==> config.mk <==
export PLATFORM = ihp-sg13g2
export DESIGN_NAME = aes_inv_key_gen
export DESIGN_NICKNAME = d
export VERILOG_FILES = /design/src/rtl/aes_inv_key_gen.sv
export SDC_FILE = /design/constraint.sdc
export NUM_CORES = 1
export LEC_CHECK = 0
export ABC_AREA = 1
export BUFFER_PORTS_ARGS = -buffer_cell sg13g2_buf_2
export CORE_ASPECT_RATIO = 2
export CORE_MARGIN = 20
export CORE_UTILIZATION = 50
export DETAILED_ROUTE_END_ITERATION = 8
export GPL_TIMING_DRIVEN = 0
export PLACE_DENSITY = 0.79
export SYNTH_ARGS = -nofsm -noshare
export SYNTH_HDL_FRONTEND = slang
export SYNTH_SLANG_ARGS = --single-unit
export TNS_END_PERCENT = 10
==> constraint.sdc <==
create_clock -name clk -period 8.28 [get_ports clk]
set_input_delay 0.414 -clock clk [delete_from_list [all_inputs] [get_ports clk]]
set_output_delay 0.414 -clock clk [all_outputs]
set_load 0.05 [all_outputs]
==> src/rtl/aes_inv_key_gen.sv <==
// Inverse AES-128 key schedule: loads the last round key and walks back to round 0, one key per handshake.
// Optional round-key cache with replay is enabled by defining AES_INV_KEY_CACHE_EN.
module aes_inv_key_gen #(
  parameter int         NRND     = 10,
  parameter logic [7:0] RCON_LST = 8'h36
) (
  input  logic         clk,
  input  logic         rst,
  input  logic         start_i,
  input  logic [127:0] key_last_i,
  output logic [127:0] key_o,
  output logic [3:0]   rnd_o,
  output logic         key_valid_o,
  input  logic         key_ready_i,
  output logic         busy_o,
  output logic         done_o,
  output logic [31:0]  sub_o,
  input  logic [31:0]  sub_i
`ifdef AES_INV_KEY_CACHE_EN
  ,
  input  logic         reuse_i,
  output logic         cache_valid_o
`endif
);

  localparam logic [1:0] IDLE = 2'd0;
  localparam logic [1:0] EMIT = 2'd1;
  localparam logic [1:0] DONE = 2'd2;

  logic [1:0]   state;
  logic [127:0] key_reg;
  logic [3:0]   rnd;
  logic [7:0]   rcon;

  logic [31:0]  c0, c1, c2, c3, p0, p1, p2, p3, rot;
  logic [127:0] prev, load_key, next_key;
  logic         xfer, start_ok;

  function automatic logic [7:0] inv_xtime(input logic [7:0] r);
    return r[0] ? (((r ^ 8'h1b) >> 1) | 8'h80) : (r >> 1);
  endfunction

  // w[i-4] = w[i] ^ w[i-1] for the three non-leading words; the leading word undoes SubWord/Rcon.
  assign {c0, c1, c2, c3} = key_reg;
  assign p3   = c3 ^ c2;
  assign p2   = c2 ^ c1;
  assign p1   = c1 ^ c0;
  assign rot  = {p3[23:0], p3[31:24]};
  assign p0   = c0 ^ sub_i ^ {rcon, 24'h0};
  assign prev = {p0, p1, p2, p3};

  assign xfer     = (state == EMIT) && key_ready_i;
  assign start_ok = (state == IDLE) && start_i;

  assign key_o       = key_reg;
  assign rnd_o       = rnd;
  assign key_valid_o = (state == EMIT);
  assign busy_o      = (state != IDLE);
  assign done_o      = (state == DONE);

`ifdef AES_INV_KEY_CACHE_EN
  logic [127:0] cache [NRND+1];
  logic         reuse;

  assign load_key = (reuse_i && cache_valid_o) ? cache[NRND] : key_last_i;
  assign next_key = reuse ? cache[rnd - 4'd1] : prev;
  // Replay never touches the S-box so the shared unit stays quiet.
  assign sub_o    = reuse ? 32'h0 : rot;

  always_ff @(posedge clk or posedge rst) begin
    if (rst) begin
      reuse         <= 1'b0;
      cache_valid_o <= 1'b0;
    end else if (start_ok) begin
      reuse         <= reuse_i && cache_valid_o;
      cache_valid_o <= reuse_i && cache_valid_o;
    end else if (state == DONE) begin
      cache_valid_o <= 1'b1;
    end
  end

  always_ff @(posedge clk) begin
    if (xfer) cache[rnd] <= key_reg;
  end
`else
  assign load_key = key_last_i;
  assign next_key = prev;
  assign sub_o    = rot;
`endif

  always_ff @(posedge clk or posedge rst) begin
    if (rst) begin
      state   <= IDLE;
      key_reg <= '0;
      rnd     <= '0;
      rcon    <= '0;
    end else begin
      case (state)
        IDLE: if (start_ok) begin
          key_reg <= load_key;
          rnd     <= 4'(NRND);
          rcon    <= RCON_LST;
          state   <= EMIT;
        end
        EMIT: if (xfer) begin
          if (rnd != 4'd0) begin
            key_reg <= next_key;
            rnd     <= rnd - 4'd1;
            rcon    <= inv_xtime(rcon);
          end else begin
            state <= DONE;
          end
        end
        DONE:    state <= IDLE;
        default: state <= IDLE;
      endcase
    end
  end

endmodule

---- After elaboration in Yosys (flattened, before gate mapping) ----
Cells that the tools add are included.
operators by class
  mux-type cells .......................... 17
  bitwise gates (word level) .............. 6
  equality and inequality tests ........... 6
  add/subtract/negate cells ............... 1
  reduce and logical (&&, ||, !) cells .... 8
operators by type and width
  cell                 count
  $mux 128             3
  $pmux 128 s2         1
  $xor 32x32->32       5
  $mux 8               4
  $pmux 8 s2           1
  $mux 4               3
  $pmux 4 s2           1
  $mux 2               3
  $ne 2x1->1 const B   2
  $ne 2x2->1 const B   2
  $not 4->4            1
  $pmux 2 s2           1
  $reduce_and 4->1     1
  $reduce_bool 2->1    2
  $reduce_bool 4->1    1
  $sub 4x1->4 const B  1
  $reduce_and 3->1     1
  $eq 2x1->1 const B   1
  $eq 2x2->1 const B   1
  $logic_and 1x1->1    2
  $logic_not 2->1      1
storage, ports and cells
  logic and storage cells ................. 42
  flip-flop bits (word level) ............. 142
  input bits .............................. 164
  output and inout port bits .............. 167

---- Longest topological paths before layout ----
Gate-level depths: netlist of the first run.
  word-level depth ........................ 5
  gate-level depth with buffers ........... 13
  gate-level depth less buffers ........... 8

---- Least setup slack after synthesis of the first run ----
Ideal clock, no wire load.
  path type ............................... flip-flop to output port
  start ................................... register state[0]
  end ..................................... output key_valid_o
  arrival ................................. 0.806 ns
  path slack .............................. 7.060 ns
  buffers on the path ..................... 4
  data required time ...................... 7.866 ns
  stages on the path, launching flop included .. 7
  cell sequence ........................... dfrbpq_1 > buf_4 > inv_2 > nor2_2 > buf_4 > buf_2 > buf_1
between the ends
  longest elaborated chain between the ends .. 1
RTL lines
  element                 line  text
  start, declared         30    logic [1:0] state;
  start signal, assigned  93    state <= IDLE;
  start signal, assigned  103   state <= EMIT;
  start signal, assigned  111   state <= DONE;
  $eq 2x1->1              57    assign key_valid_o = (state == EMIT);
  end, declared           13    output logic key_valid_o,
Every way passes these cells.

---- Worst setup path in the final report of the first run ----
  start ................................... register state[0]
  end ..................................... register key_reg[54], in the netlist key_o[54]
between the ends
  longest elaborated chain between the ends .. 4
  elaborated cells on any way between the ends .. 10
  classes of those cells .................. eq/ne (4); mux (1); reduce/logical (5)
RTL lines
  element                                                           line        text
  $eq 2x1->1 / $logic_not 2->1 (equally long branches)              52, 98, 53
  $logic_and 1x1->1 (on tied branches)                              52, 53
  $ne 2x1->1 (no source line) / $ne 2x2->1 (equally long branches)  -
  $reduce_and 4->1 (no source line)                                 -
  end signal, assigned                                              100         key_reg <= load_key;
  end signal, assigned                                              107         key_reg <= next_key;
  end, declared                                                     31          logic [127:0] key_reg;
Parallel ways exist; a longest one is shown, timed or not.
A chain may end at the register's enable or synchronous reset.

==> metrics.md, run 1 <==
| Metric | Value |
|---|---|
| Std-Cell Core Area | 29700 µm² |
| Grt ovf | 0 |
| Layout area overhead | 34.1% |
| TritonCTS Buffers | 49 |
| Post-synthesis cell type count | 24 |
| Wire length on Metal2 | 24700 µm |
| Post-DP HPWL | 38800 µm |
| Max-slew headroom | 80.3% |
| RSZ-0062 raised after global routing | no |
| WP data required | 8.50 ns |
| Crit path max fanout | 8 |
| Worst setup SP type | register |
| Number of global-route vias before repair | 8370 |
| Syn Std Cell Area | 15200 µm² |
| Fraction of layout cells with a size suffix above 1 | 28.1% |
| Die area | 46800 µm² |
| Input/output buffers | 330 |
| Fillers | 1518 |
| Final Skew | 0.00369 ns |
| Outcome | complete, but fails checks |
| Nets | 1659 |
| Commonest cells after routing, fill and taps aside | 340 x buf_2, 226 x nand2_1, 193 x o21ai_1, 142 x dfrbpq_1, 116 x inv_1 |
| Cells after Synth | 1031 |
| Chip width | 163 µm |
| Hold_buf cts | 0 |
| Min-delay worst type | in -> reg |
| Worst-path clk slew | 0.02 ns |
| Total wire length | 47600 µm |
| H-tree depth | 5 |
| Drt drc | 0 |
| Min Hold Slack | 0.247 ns |
| Total track usage | 13.5% |
| First-pass GRT wire length | 67700 µm |
| Mean post-synth cell area | 14.7 µm² |
| Crit path DAT | 2.49 ns |
| Crit path capture type | register |
| Post-route ant nets | 0 |
| Fmax | 440 MHz |
| Setup Viol. Count Final | 0 |
| Clock Latency Late Sink | 0.37 ns |
| Initial core utilization | 51.1% |
| Seq/Total Area, Yosys | 45.8% |
| Ports | 331 |
| Seq cells post-synth | 142 |
| Root buf cell | buf_8 |
| # clock sinks | 142 |
| Initial antenna violation count | 0 |
| Via Count | 8721 |
| Placer Congestion | 0.610 |
| Metal3 WL | 20400 µm |
| Number of setup buffers added after CTS | 0 |
| CTS tree | done |
| Antenna diode count | 0 |
| DR WL/cell | 31.6 µm |
| Die Height | 287 µm |
| Max-fanout violation count | 1 |
| Syn_nets | 1195 |
| Max-cap violations | 0 |
| Top cells by area, synth | dfrbpq_1 46%, o21ai_1 12%, nand2_1 11% |
| Final Max Tran Viols | 0 |
| 1st-pass router iterations | 5 |
| FP Rows | 64 |
| Tap Count | 0 |
| Final Hold Viols | 0 |
| Most common cell after layout, fill and taps aside | buf_2 |
| Via/cell ratio | 5.79 |
| Failing checks | max-fanout violations |
| Sum Neg Setup Slack | 0 ns |
| Top-area cell type share of the netlist area | 45.8% |
| Final min period | 2.27 ns |
| Fin crit share | 27.4% |
| Largest net degree at the start of global routing | 17 |
| Longest Clk Path Bufs | 3 |
| Kind of critical path | reg -> reg |
| Ys Warns | 1 |
| Post-CTS resize count | 0 |
| Worst Tran Pin Value | 0.495 ns |
| Area leader, netlist | dfrbpq_1 |
| Routed wl Metal4 | 2510 µm |
| Final Core Density | 68.5% |
| Detailed Route Iter0 Violations | 587 |
## flip-flops by register name, summed over array words and instances (netlist names)
signal,count
key_o,128
rnd_o,4
state,2
rcon,8
## final cells by class
| type | count | area [µm²] | area share [%] |
|---|---|---|---|
| multi-input cells | 724 | 6800 | 33.4 |
| flip-flops and latches | 142 | 6960 | 34.1 |
| clock inverters | 14 | 76.2 | 0.374 |
| clock buffers | 49 | 1500 | 7.38 |
| repair buffers | 413 | 3600 | 17.7 |
| inverters | 103 | 562 | 2.76 |
| plain buffers | 62 | 880 | 4.32 |
## final timing paths
path                       startpoint   endpoint  slack (ns)  depth (start not counted)
min reg2reg                  rnd_o[2]   rnd_o[2]        0.31                          2
max in group asynchronous         rst   key_o[2]        7.15                          5
max                          state[0]  key_o[54]        6.01                         16
min                           start_i   rnd_o[3]        0.25                          3
min in group asynchronous         rst  key_o[66]        0.55                          3
max reg2reg                  state[0]  key_o[54]        6.01                         16
## worst max-delay path: stages (launching register included)
cell and delay (ns):
dfrbpq_1 0.17, buf_4 0.08, inv_2 0.03, nor2_2 0.02, buf_4 0.10, nand2b_2 0.04
nand3_1 0.06, buf_2 0.12, nor2_2 0.07, buf_8 0.08, buf_1 0.24, buf_16 0.15
buf_1 0.39, buf_8 0.19, buf_1 0.21, nand2_1 0.10, o21ai_1 0.07
## synthesized netlist by cell type
library cell,n
buf_8,17
nand2b_2,1
or2_1,2
buf_16,2
nand2b_1,5
a21oi_1,70
buf_1,25
nand2_1,226
buf_2,10
dfrbpq_1,142
nor2b_1,32
nor3_1,5
xor2_1,34
nor2_2,3
nor2b_2,1
nand3_1,11
buf_4,8
inv_2,1
nand2_2,1
xnor2_1,95
o21ai_1,193
and2_1,2
nor2_1,43
inv_1,102
## metal layers
metal / share of wire [%] / global-route usage (%) / vias to the layer above
Metal5: 0 / 0 / -
Metal4: 5.3 / 0.184 / 0
Metal3: 43 / 19.8 / 350
Metal2: 52 / 35.8 / 4042
Metal1: - / - / 4329
## cell families after synthesis
logic type / count (synthesis) / share of synthesized area [%]
simple gates: 332 / 16.7
compound gates: 263 / 15.7
buf+inv: 165 / 9.49
flops: 142 / 45.8
xor+xnor: 129 / 12.3
## per-stage QoR
| stage | cells | setup slack (ns) | area [µm²] |
|---|---|---|---|
| floorplan | 1031 | 5.24 | 15200 |
| global placement | 1361 | 4.05 | 18200 |
| detailed placement | 1444 | 5.89 | 18800 |
| CTS | 1507 | 6.00 | 20400 |
| global route | 1507 | 5.85 | 20400 |
| finish | 1507 | 6.01 | 20400 |
Power of run 1 is not shown: default switching activity piles up to over one toggle a cycle in this logic, so the estimate is an artifact.
==> run 2, diff against run 1 <==
--- a/config.mk
+++ b/config.mk
@@ -5,14 +5,14 @@
 export SDC_FILE = /design/constraint.sdc
 export NUM_CORES = 1
 export LEC_CHECK = 0
-export ABC_AREA = 1
+export ABC_AREA = 0
 export BUFFER_PORTS_ARGS = -buffer_cell sg13g2_buf_2
 export CORE_ASPECT_RATIO = 2
 export CORE_MARGIN = 20
 export CORE_UTILIZATION = 50
 export DETAILED_ROUTE_END_ITERATION = 8
 export GPL_TIMING_DRIVEN = 0
-export PLACE_DENSITY = 0.79
+export PLACE_DENSITY = 0.78
 export SYNTH_ARGS = -nofsm -noshare
 export SYNTH_HDL_FRONTEND = slang
 export SYNTH_SLANG_ARGS = --single-unit
==> constraint.sdc (replaced) <==
create_clock -name clk -period 2.2 [get_ports clk]
set_input_delay 0.11 -clock clk [delete_from_list [all_inputs] [get_ports clk]]
set_output_delay 0.11 -clock clk [all_outputs]
set_load 0.05 [all_outputs]
==> metrics.md, run 2 <==
| Metric | Value |
|---|---|
| Ports | 331 |
| Final min period | 1.98 ns |
| Final Skew | 0.00726 ns |
| Kind of critical path | reg -> reg |
| FP Rows | 66 |
| Antenna diode count | 0 |
| WP data required | 2.45 ns |
| Initial antenna violation count | 0 |
| Synth cell count leaders | 218 x o21ai_1, 181 x nand2_1, 142 x dfrbpq_1 |
| Complex-gate fraction of the synthesized area | 22.7% |
| Top-area cell type share of the netlist area | 43.4% |
| Top FF cell, synth | dfrbpq_1 |
| Largest family of logic cells by synthesized area | compound AO/OA/AOI/OAI gates |
| Worst setup margin | 0.225 ns |
| First-pass GRT wire length | 79900 µm |
| Worst setup SP type | register |
| Min-delay worst type | in -> reg |
| Cells after Synth | 1090 |
| Sum Neg Setup Slack | 0 ns |
| Fin crit share | 89.8% |
| Non-filler cells, final | 1653 |
| Ys Warns | 1 |
| Max-slew headroom | 84.3% |
| Seq/Total Area, Yosys | 43.4% |
| Post-route ant nets | 0 |
| Area share of and/or/nand/nor cells after synthesis | 19.9% |
| Top cells by area, synth | dfrbpq_1 43%, o21ai_1 12%, nand2_1 8.2% |
| Sequential share of power | 31.7% |
| Syn_nets | 1254 |
| Setup Viol. Count Final | 0 |
| Placer Congestion | 0.616 |
| LEAKAGE | 749 nW |
| Max-fanout violation count | 1 |
| Root buf cell | buf_8 |
| Clk network pwr share | 16.6% |
| Psw | 8.40 mW |
| Multi-input gate area | 7460 µm² |
| Peak VDD IR | 21000 µV |
| Pwr Density | 854 nW/µm² |
| Failing checks | max-fanout violations |
| Worst Tran Pin Value | 0.394 ns |
| Int Pwr | 10.8 mW |
| Via/cell ratio | 6.37 |
| CTS tree | done |
| Internal reg-to-reg setup slack | 0.22 ns |
| Syn Std Cell Area | 16000 µm² |
| Longest Clk Path Bufs | 3 |
| Seq cells post-synth | 142 |
| Most common cell after layout, fill and taps aside | buf_2 |
| Outcome | complete, but fails checks |
| TritonCTS Buffers | 49 |
| Post-synthesis xor/xnor area fraction | 3.80% |
| CP endpoint | key_o[38] |
| Fillers | 1504 |
| RSZ-0062 raised after global routing | no |
| Area leader, netlist | dfrbpq_1 |
| Sequential Area | 6960 µm² |
| Mean post-synth cell area | 14.7 µm² |
| Initial core utilization | 51.0% |
| Commonest cells after routing, fill and taps aside | 365 x buf_2, 218 x o21ai_1, 181 x nand2_1, 142 x dfrbpq_1, 118 x buf_1 |
| Number of setup buffers added after CTS | 0 |
| Largest register FFs | 128 |
| Worst-path clk slew | 0.03 ns |
| Placed Cells | 1522 |
| Die area | 48900 µm² |
| Input/output buffers | 329 |
| # clock sinks | 142 |
| Crit path max fanout | 8 |
| Die Height | 293 µm |
| Grt ovf | 0 |
| Comb power frac | 51.7% |
| Chip width | 167 µm |
| Layout area overhead | 40.1% |
| Reg-to-Reg End | key_o[38] |
| Drt drc | 0 |
| Multiplexer area fraction after synthesis | 0.113% |
| Post-DP HPWL | 43500 µm |
| R2R cell count | 10 |
| Detailed Route Iter0 Violations | 919 |
| Fraction of layout cells with a size suffix above 1 | 27.5% |
| Clock Latency Late Sink | 0.37 ns |
| Placed inst area | 19800 µm² |
| DR WL/cell | 33.6 µm |
| Switching Fraction | 43.8% |
| Crit path DAT | 2.23 ns |
| Post-synthesis cell type count | 26 |
| Tap Count | 0 |
| Number of global-route vias before repair | 10100 |
| Fmax | 506 MHz |
| Most numerous cell in the Yosys netlist | o21ai_1 |
| Crit path capture type | register |
| 1st-pass router iterations | 4 |
| H-tree depth | 5 |
| Final Max Tran Viols | 0 |
| CP peak stage delay | 0.28 ns |
| Total track usage | 14.9% |
| Worst r2r src | state[0] |
| Max-cap violations | 0 |
| Via Count | 10500 |
| Std-Cell Core Area | 31500 µm² |
| PnR Total Power | 19.2 mW |
| Critical Path Source | state[0] |
| Design Area, Final | 22500 µm² |
| Final Hold Viols | 0 |
| Setup slack at placement | 0.0822 ns |
| Worst path slowest cell | buf_1 |
| Nets | 1805 |
| Critical-path cell list | buf_8 -> nand2b_1 -> a221oi_1 -> buf_4 -> buf_2 -> buf_16 -> buf_1 -> buf_8 -> buf_1 -> a21o_1 |
| Largest net degree at the start of global routing | 17 |
| Total wire length | 55600 µm |
## run 2: changes by cell type after synthesis, sizes merged, moves of 24 or more
cell	previous run	this run
xnor2	95	0
a221oi	0	57
nor2	46	70
nor2b	33	1
a21o	0	58
inv	103	77
a21oi	70	1
o21ai	193	218
nor3	5	66
nand2	227	181
and2	2	64
buf	62	87
## run 2: worst max-delay path: cells and delay by family (launching register included)
kind,cells,cell delay (ns)
compound gates,2,0.35
flops,1,0.19
buf+inv,7,1.21
simple gates,1,0.09
## run 2: layer usage
metal   vias to the layer above  global-route usage [%]  routed length [µm]
Metal1                     4955                       -                   -
Metal2                     4938                    38.6               26700
Metal3                      631                    22.0               24100
Metal4                        0                   0.967                4770
Metal5                        -                       0                   0
## run 2: kinds of logic after synthesis
kind of cell,Yosys count
mux,1
buf+inv,164
flops,142
simple gates,399
xor+xnor,42
compound gates,342
## run 2: cell type report
type / instances / share of cell area, %
Clock buffer: 49 / 6.69
Clock inverter: 14 / 0.339
Multi-Input combinational cell: 784 / 33.2
Inverter: 77 / 1.87
Sequential cell: 142 / 31.0
Timing Repair Buffer: 500 / 21.6
Buffer: 87 / 5.37
## run 2: repair_timing
item | 4_1_cts | 5_1_grt
gates resized for setup | 0 | 1
hold buffers | 61 | 7
hold endpoints to repair | 51 | 7
setup endpoints to repair | 0 | 14
## run 2: worst min path at each step
| stage | start | endpoint | slack (ns) | cells after the start |
|---|---|---|---|---|
| floorplan | sub_i[17] | key_o[113] | 0.27 | 2 |
| detailed placement | key_o[7] | key_o[7] | 0.32 | 2 |
| finish | key_last_i[109] | key_o[109] | 0.02 | 4 |
| CTS | key_last_i[48] | key_o[48] | 0.0002 | 4 |
| global route | key_last_i[18] | key_o[18] | 0.0001 | 4 |
| global placement | key_o[22] | key_o[22] | 0.31 | 2 |
## run 2: power groups by stage
| stage | clock network [mW] | logic [mW] | registers (mW) |
|---|---|---|---|
| 2_1_floorplan | 0 | 4.70 | 7.76 |
| 3_3_place_gp | 0 | 9.07 | 6.05 |
| 3_5_place_dp | 0 | 9.65 | 6.08 |
| 4_1_cts | 3.17 | 9.83 | 6.07 |
| 5_1_grt | 3.29 | 10.5 | 6.20 |
| 6_report | 3.19 | 9.92 | 6.09 |
## run 2: per-stage QoR
stage | hold WS (ns) | utilization (%)
2_1_floorplan | 0.268 | -
3_3_place_gp | 0.313 | 60.4
3_5_place_dp | 0.323 | 62.8
4_1_cts | 0.000247 | 71.0
5_1_grt | 0.000148 | 71.4
6_report | 0.0201 | 71.4
(Power assumes the default switching activity.)
==> run 3, diff against run 2 <==
--- a/config.mk
+++ b/config.mk
@@ -7,12 +7,14 @@
 export LEC_CHECK = 0
 export ABC_AREA = 0
 export BUFFER_PORTS_ARGS = -buffer_cell sg13g2_buf_2
+export CELL_PAD_IN_SITES_DETAIL_PLACEMENT = 0
+export CELL_PAD_IN_SITES_GLOBAL_PLACEMENT = 1
 export CORE_ASPECT_RATIO = 2
 export CORE_MARGIN = 20
-export CORE_UTILIZATION = 50
+export CORE_UTILIZATION = 40
 export DETAILED_ROUTE_END_ITERATION = 8
 export GPL_TIMING_DRIVEN = 0
-export PLACE_DENSITY = 0.78
+export PLACE_DENSITY = 0.82
 export SYNTH_ARGS = -nofsm -noshare
 export SYNTH_HDL_FRONTEND = slang
 export SYNTH_SLANG_ARGS = --single-unit
==> metrics.md, run 3 (synthesis gave the netlist of run 2 again) <==
| Metric | Value |
|---|---|
| First-pass GRT wire length | 80000 µm |
| Crit path capture type | register |
| Longest Clk Path Bufs | 3 |
| Drt drc | 0 |
| Critical Path Source | state[1] |
| Setup slack at placement | -0.0597 ns |
| Antenna diode count | 0 |
| Max-slew headroom | 85.1% |
| CTS tree | done |
| Total track usage | 12.6% |
| Fillers | 2321 |
| Kind of critical path | reg -> reg |
| Grt ovf | 0 |
| Setup Viol. Count Final | 0 |
| Ports | 331 |
| Internal reg-to-reg setup slack | 0.18 ns |
| Max-fanout violation count | 1 |
| 1st-pass router iterations | 5 |
| Worst-path clk slew | 0.02 ns |
| TritonCTS Buffers | 49 |
| Number of global-route vias before repair | 9832 |
| H-tree depth | 5 |
| Input/output buffers | 329 |
| Tap Count | 0 |
| Crit path max fanout | 8 |
| Non-filler cells, final | 1590 |
| FP Rows | 74 |
| Commonest cells after routing, fill and taps aside | 366 x buf_2, 218 x o21ai_1, 181 x nand2_1, 142 x dfrbpq_1, 119 x buf_1 |
| Largest register FFs | 128 |
| Nets | 1742 |
| WP data required | 2.37 ns |
| Post-route ant nets | 0 |
| Min Hold Slack | 0.0505 ns |
| Die Height | 323 µm |
| Fraction of layout cells with a size suffix above 1 | 28.7% |
| Largest net degree at the start of global routing | 17 |
| LEAKAGE | 1230 nW |
| Reg-to-Reg End | key_o[61] |
| Layout area overhead | 38.0% |
| Initial antenna violation count | 0 |
| Chip width | 182 µm |
| Root buf cell | buf_16 |
| Final Hold Viols | 0 |
| GRT Metal3 Usage | 18.3% |
| Placed Cells | 1524 |
| Initial core utilization | 40.7% |
| Pwr Density | 917 nW/µm² |
| Via Count | 9999 |
| Final min period | 2.02 ns |
| Number of setup buffers added after CTS | 0 |
| Most common cell after layout, fill and taps aside | buf_2 |
| GR Util Metal2 | 33.7% |
| Std-Cell Core Area | 39500 µm² |
| Die area | 58700 µm² |
| Final Skew | 0.00919 ns |
| Clock Latency Late Sink | 0.30 ns |
| RSZ-0062 raised after global routing | no |
| Worst setup margin | 0.183 ns |
| Worst Tran Pin Value | 0.374 ns |
| Worst setup SP type | register |
| # clock sinks | 142 |
| Worst r2r src | state[1] |
| R2R cell count | 11 |
| Placer Congestion | 0.582 |
| Via/cell ratio | 6.29 |
| Final Max Tran Viols | 0 |
| Failing checks | max-fanout violations |
| Peak VDD IR | 20700 µV |
| Max-cap violations | 0 |
| Fin crit share | 91.7% |
| GRT busiest layer | Metal2 |
| Post-DP HPWL | 46200 µm |
| Crit path DAT | 2.19 ns |
| Fmax | 496 MHz |
| CP endpoint | key_o[61] |
| Total wire length | 56300 µm |
| DR WL/cell | 35.4 µm |
| Outcome | complete, but fails checks |
| Detailed Route Iter0 Violations | 698 |
| Min-delay worst type | in -> reg |
| Final Core Density | 56.1% |
| Metal4 GRT Util | 0.400% |
==> run 3: cell type report <==
type / instances / area [µm²] / share of cell area, %
clock inverter: 14 / 76.2 / 0.344
inverter: 77 / 421 / 1.90
multi-input combinational: 784 / 7460 / 33.7
timing repair buffer: 437 / 3800 / 17.2
clock buffer: 49 / 2220 / 10.0
buffer: 87 / 1210 / 5.45
sequential: 142 / 6960 / 31.4
==> run 3: power breakdown <==
| part | internal, mW | total, mW | switching [mW] |
|---|---|---|---|
| Combinational | 3.18 | 9.74 | 6.56 |
| Clock | 3.24 | 4.44 | 1.20 |
| Sequential | 5.31 | 6.13 | 0.820 |
| Total | 11.7 | 20.3 | 8.58 |
==> run 3: worst min-delay path by stage <==
stage | startpoint | endpoint | slack [ns] | cells after the start
after CTS | sub_i[12] | key_o[108] | 0.02 | 3
after floorplan | sub_i[17] | key_o[113] | 0.27 | 2
after detailed placement | key_o[18] | key_o[18] | 0.32 | 2
after global placement | key_o[16] | key_o[16] | 0.31 | 2
after global routing | sub_i[18] | key_o[114] | 0.002 | 3
final | sub_i[18] | key_o[114] | 0.05 | 3
==> run 3: what timing repair did <==
item / 4_1_cts / 5_1_grt
hold endpoints to repair: 0 / 3
gates resized for setup: 1 / 1
hold buffers: 0 / 3
setup endpoints to repair: 26 / 3
==> run 3: stage by stage <==
stage	total power, mW	area (µm²)	setup TNS [ns]
2_1_floorplan	12.5	16000	0
3_3_place_gp	15.3	19000	-8.63
3_5_place_dp	15.9	19800	-0.370
4_1_cts	20.3	22100	0
5_1_grt	21.3	22100	0
6_report	20.3	22100	0
==> run 3: critical path, stage by stage, from the launching register on <==
cell,delay [ns]
dfrbpq_1,0.17
buf_4,0.10
nand2b_1,0.07
buf_4,0.10
buf_8,0.08
buf_1,0.27
buf_8,0.16
buf_1,0.20
buf_2,0.18
buf_1,0.30
o21ai_1,0.13
a21o_1,0.13
==> run 3: layer usage <==
layer	vias to the layer above	wire length, µm
Metal5	-	24
Metal3	399	23700
Metal1	4833	-
Metal4	2	3190
Metal2	4765	29400
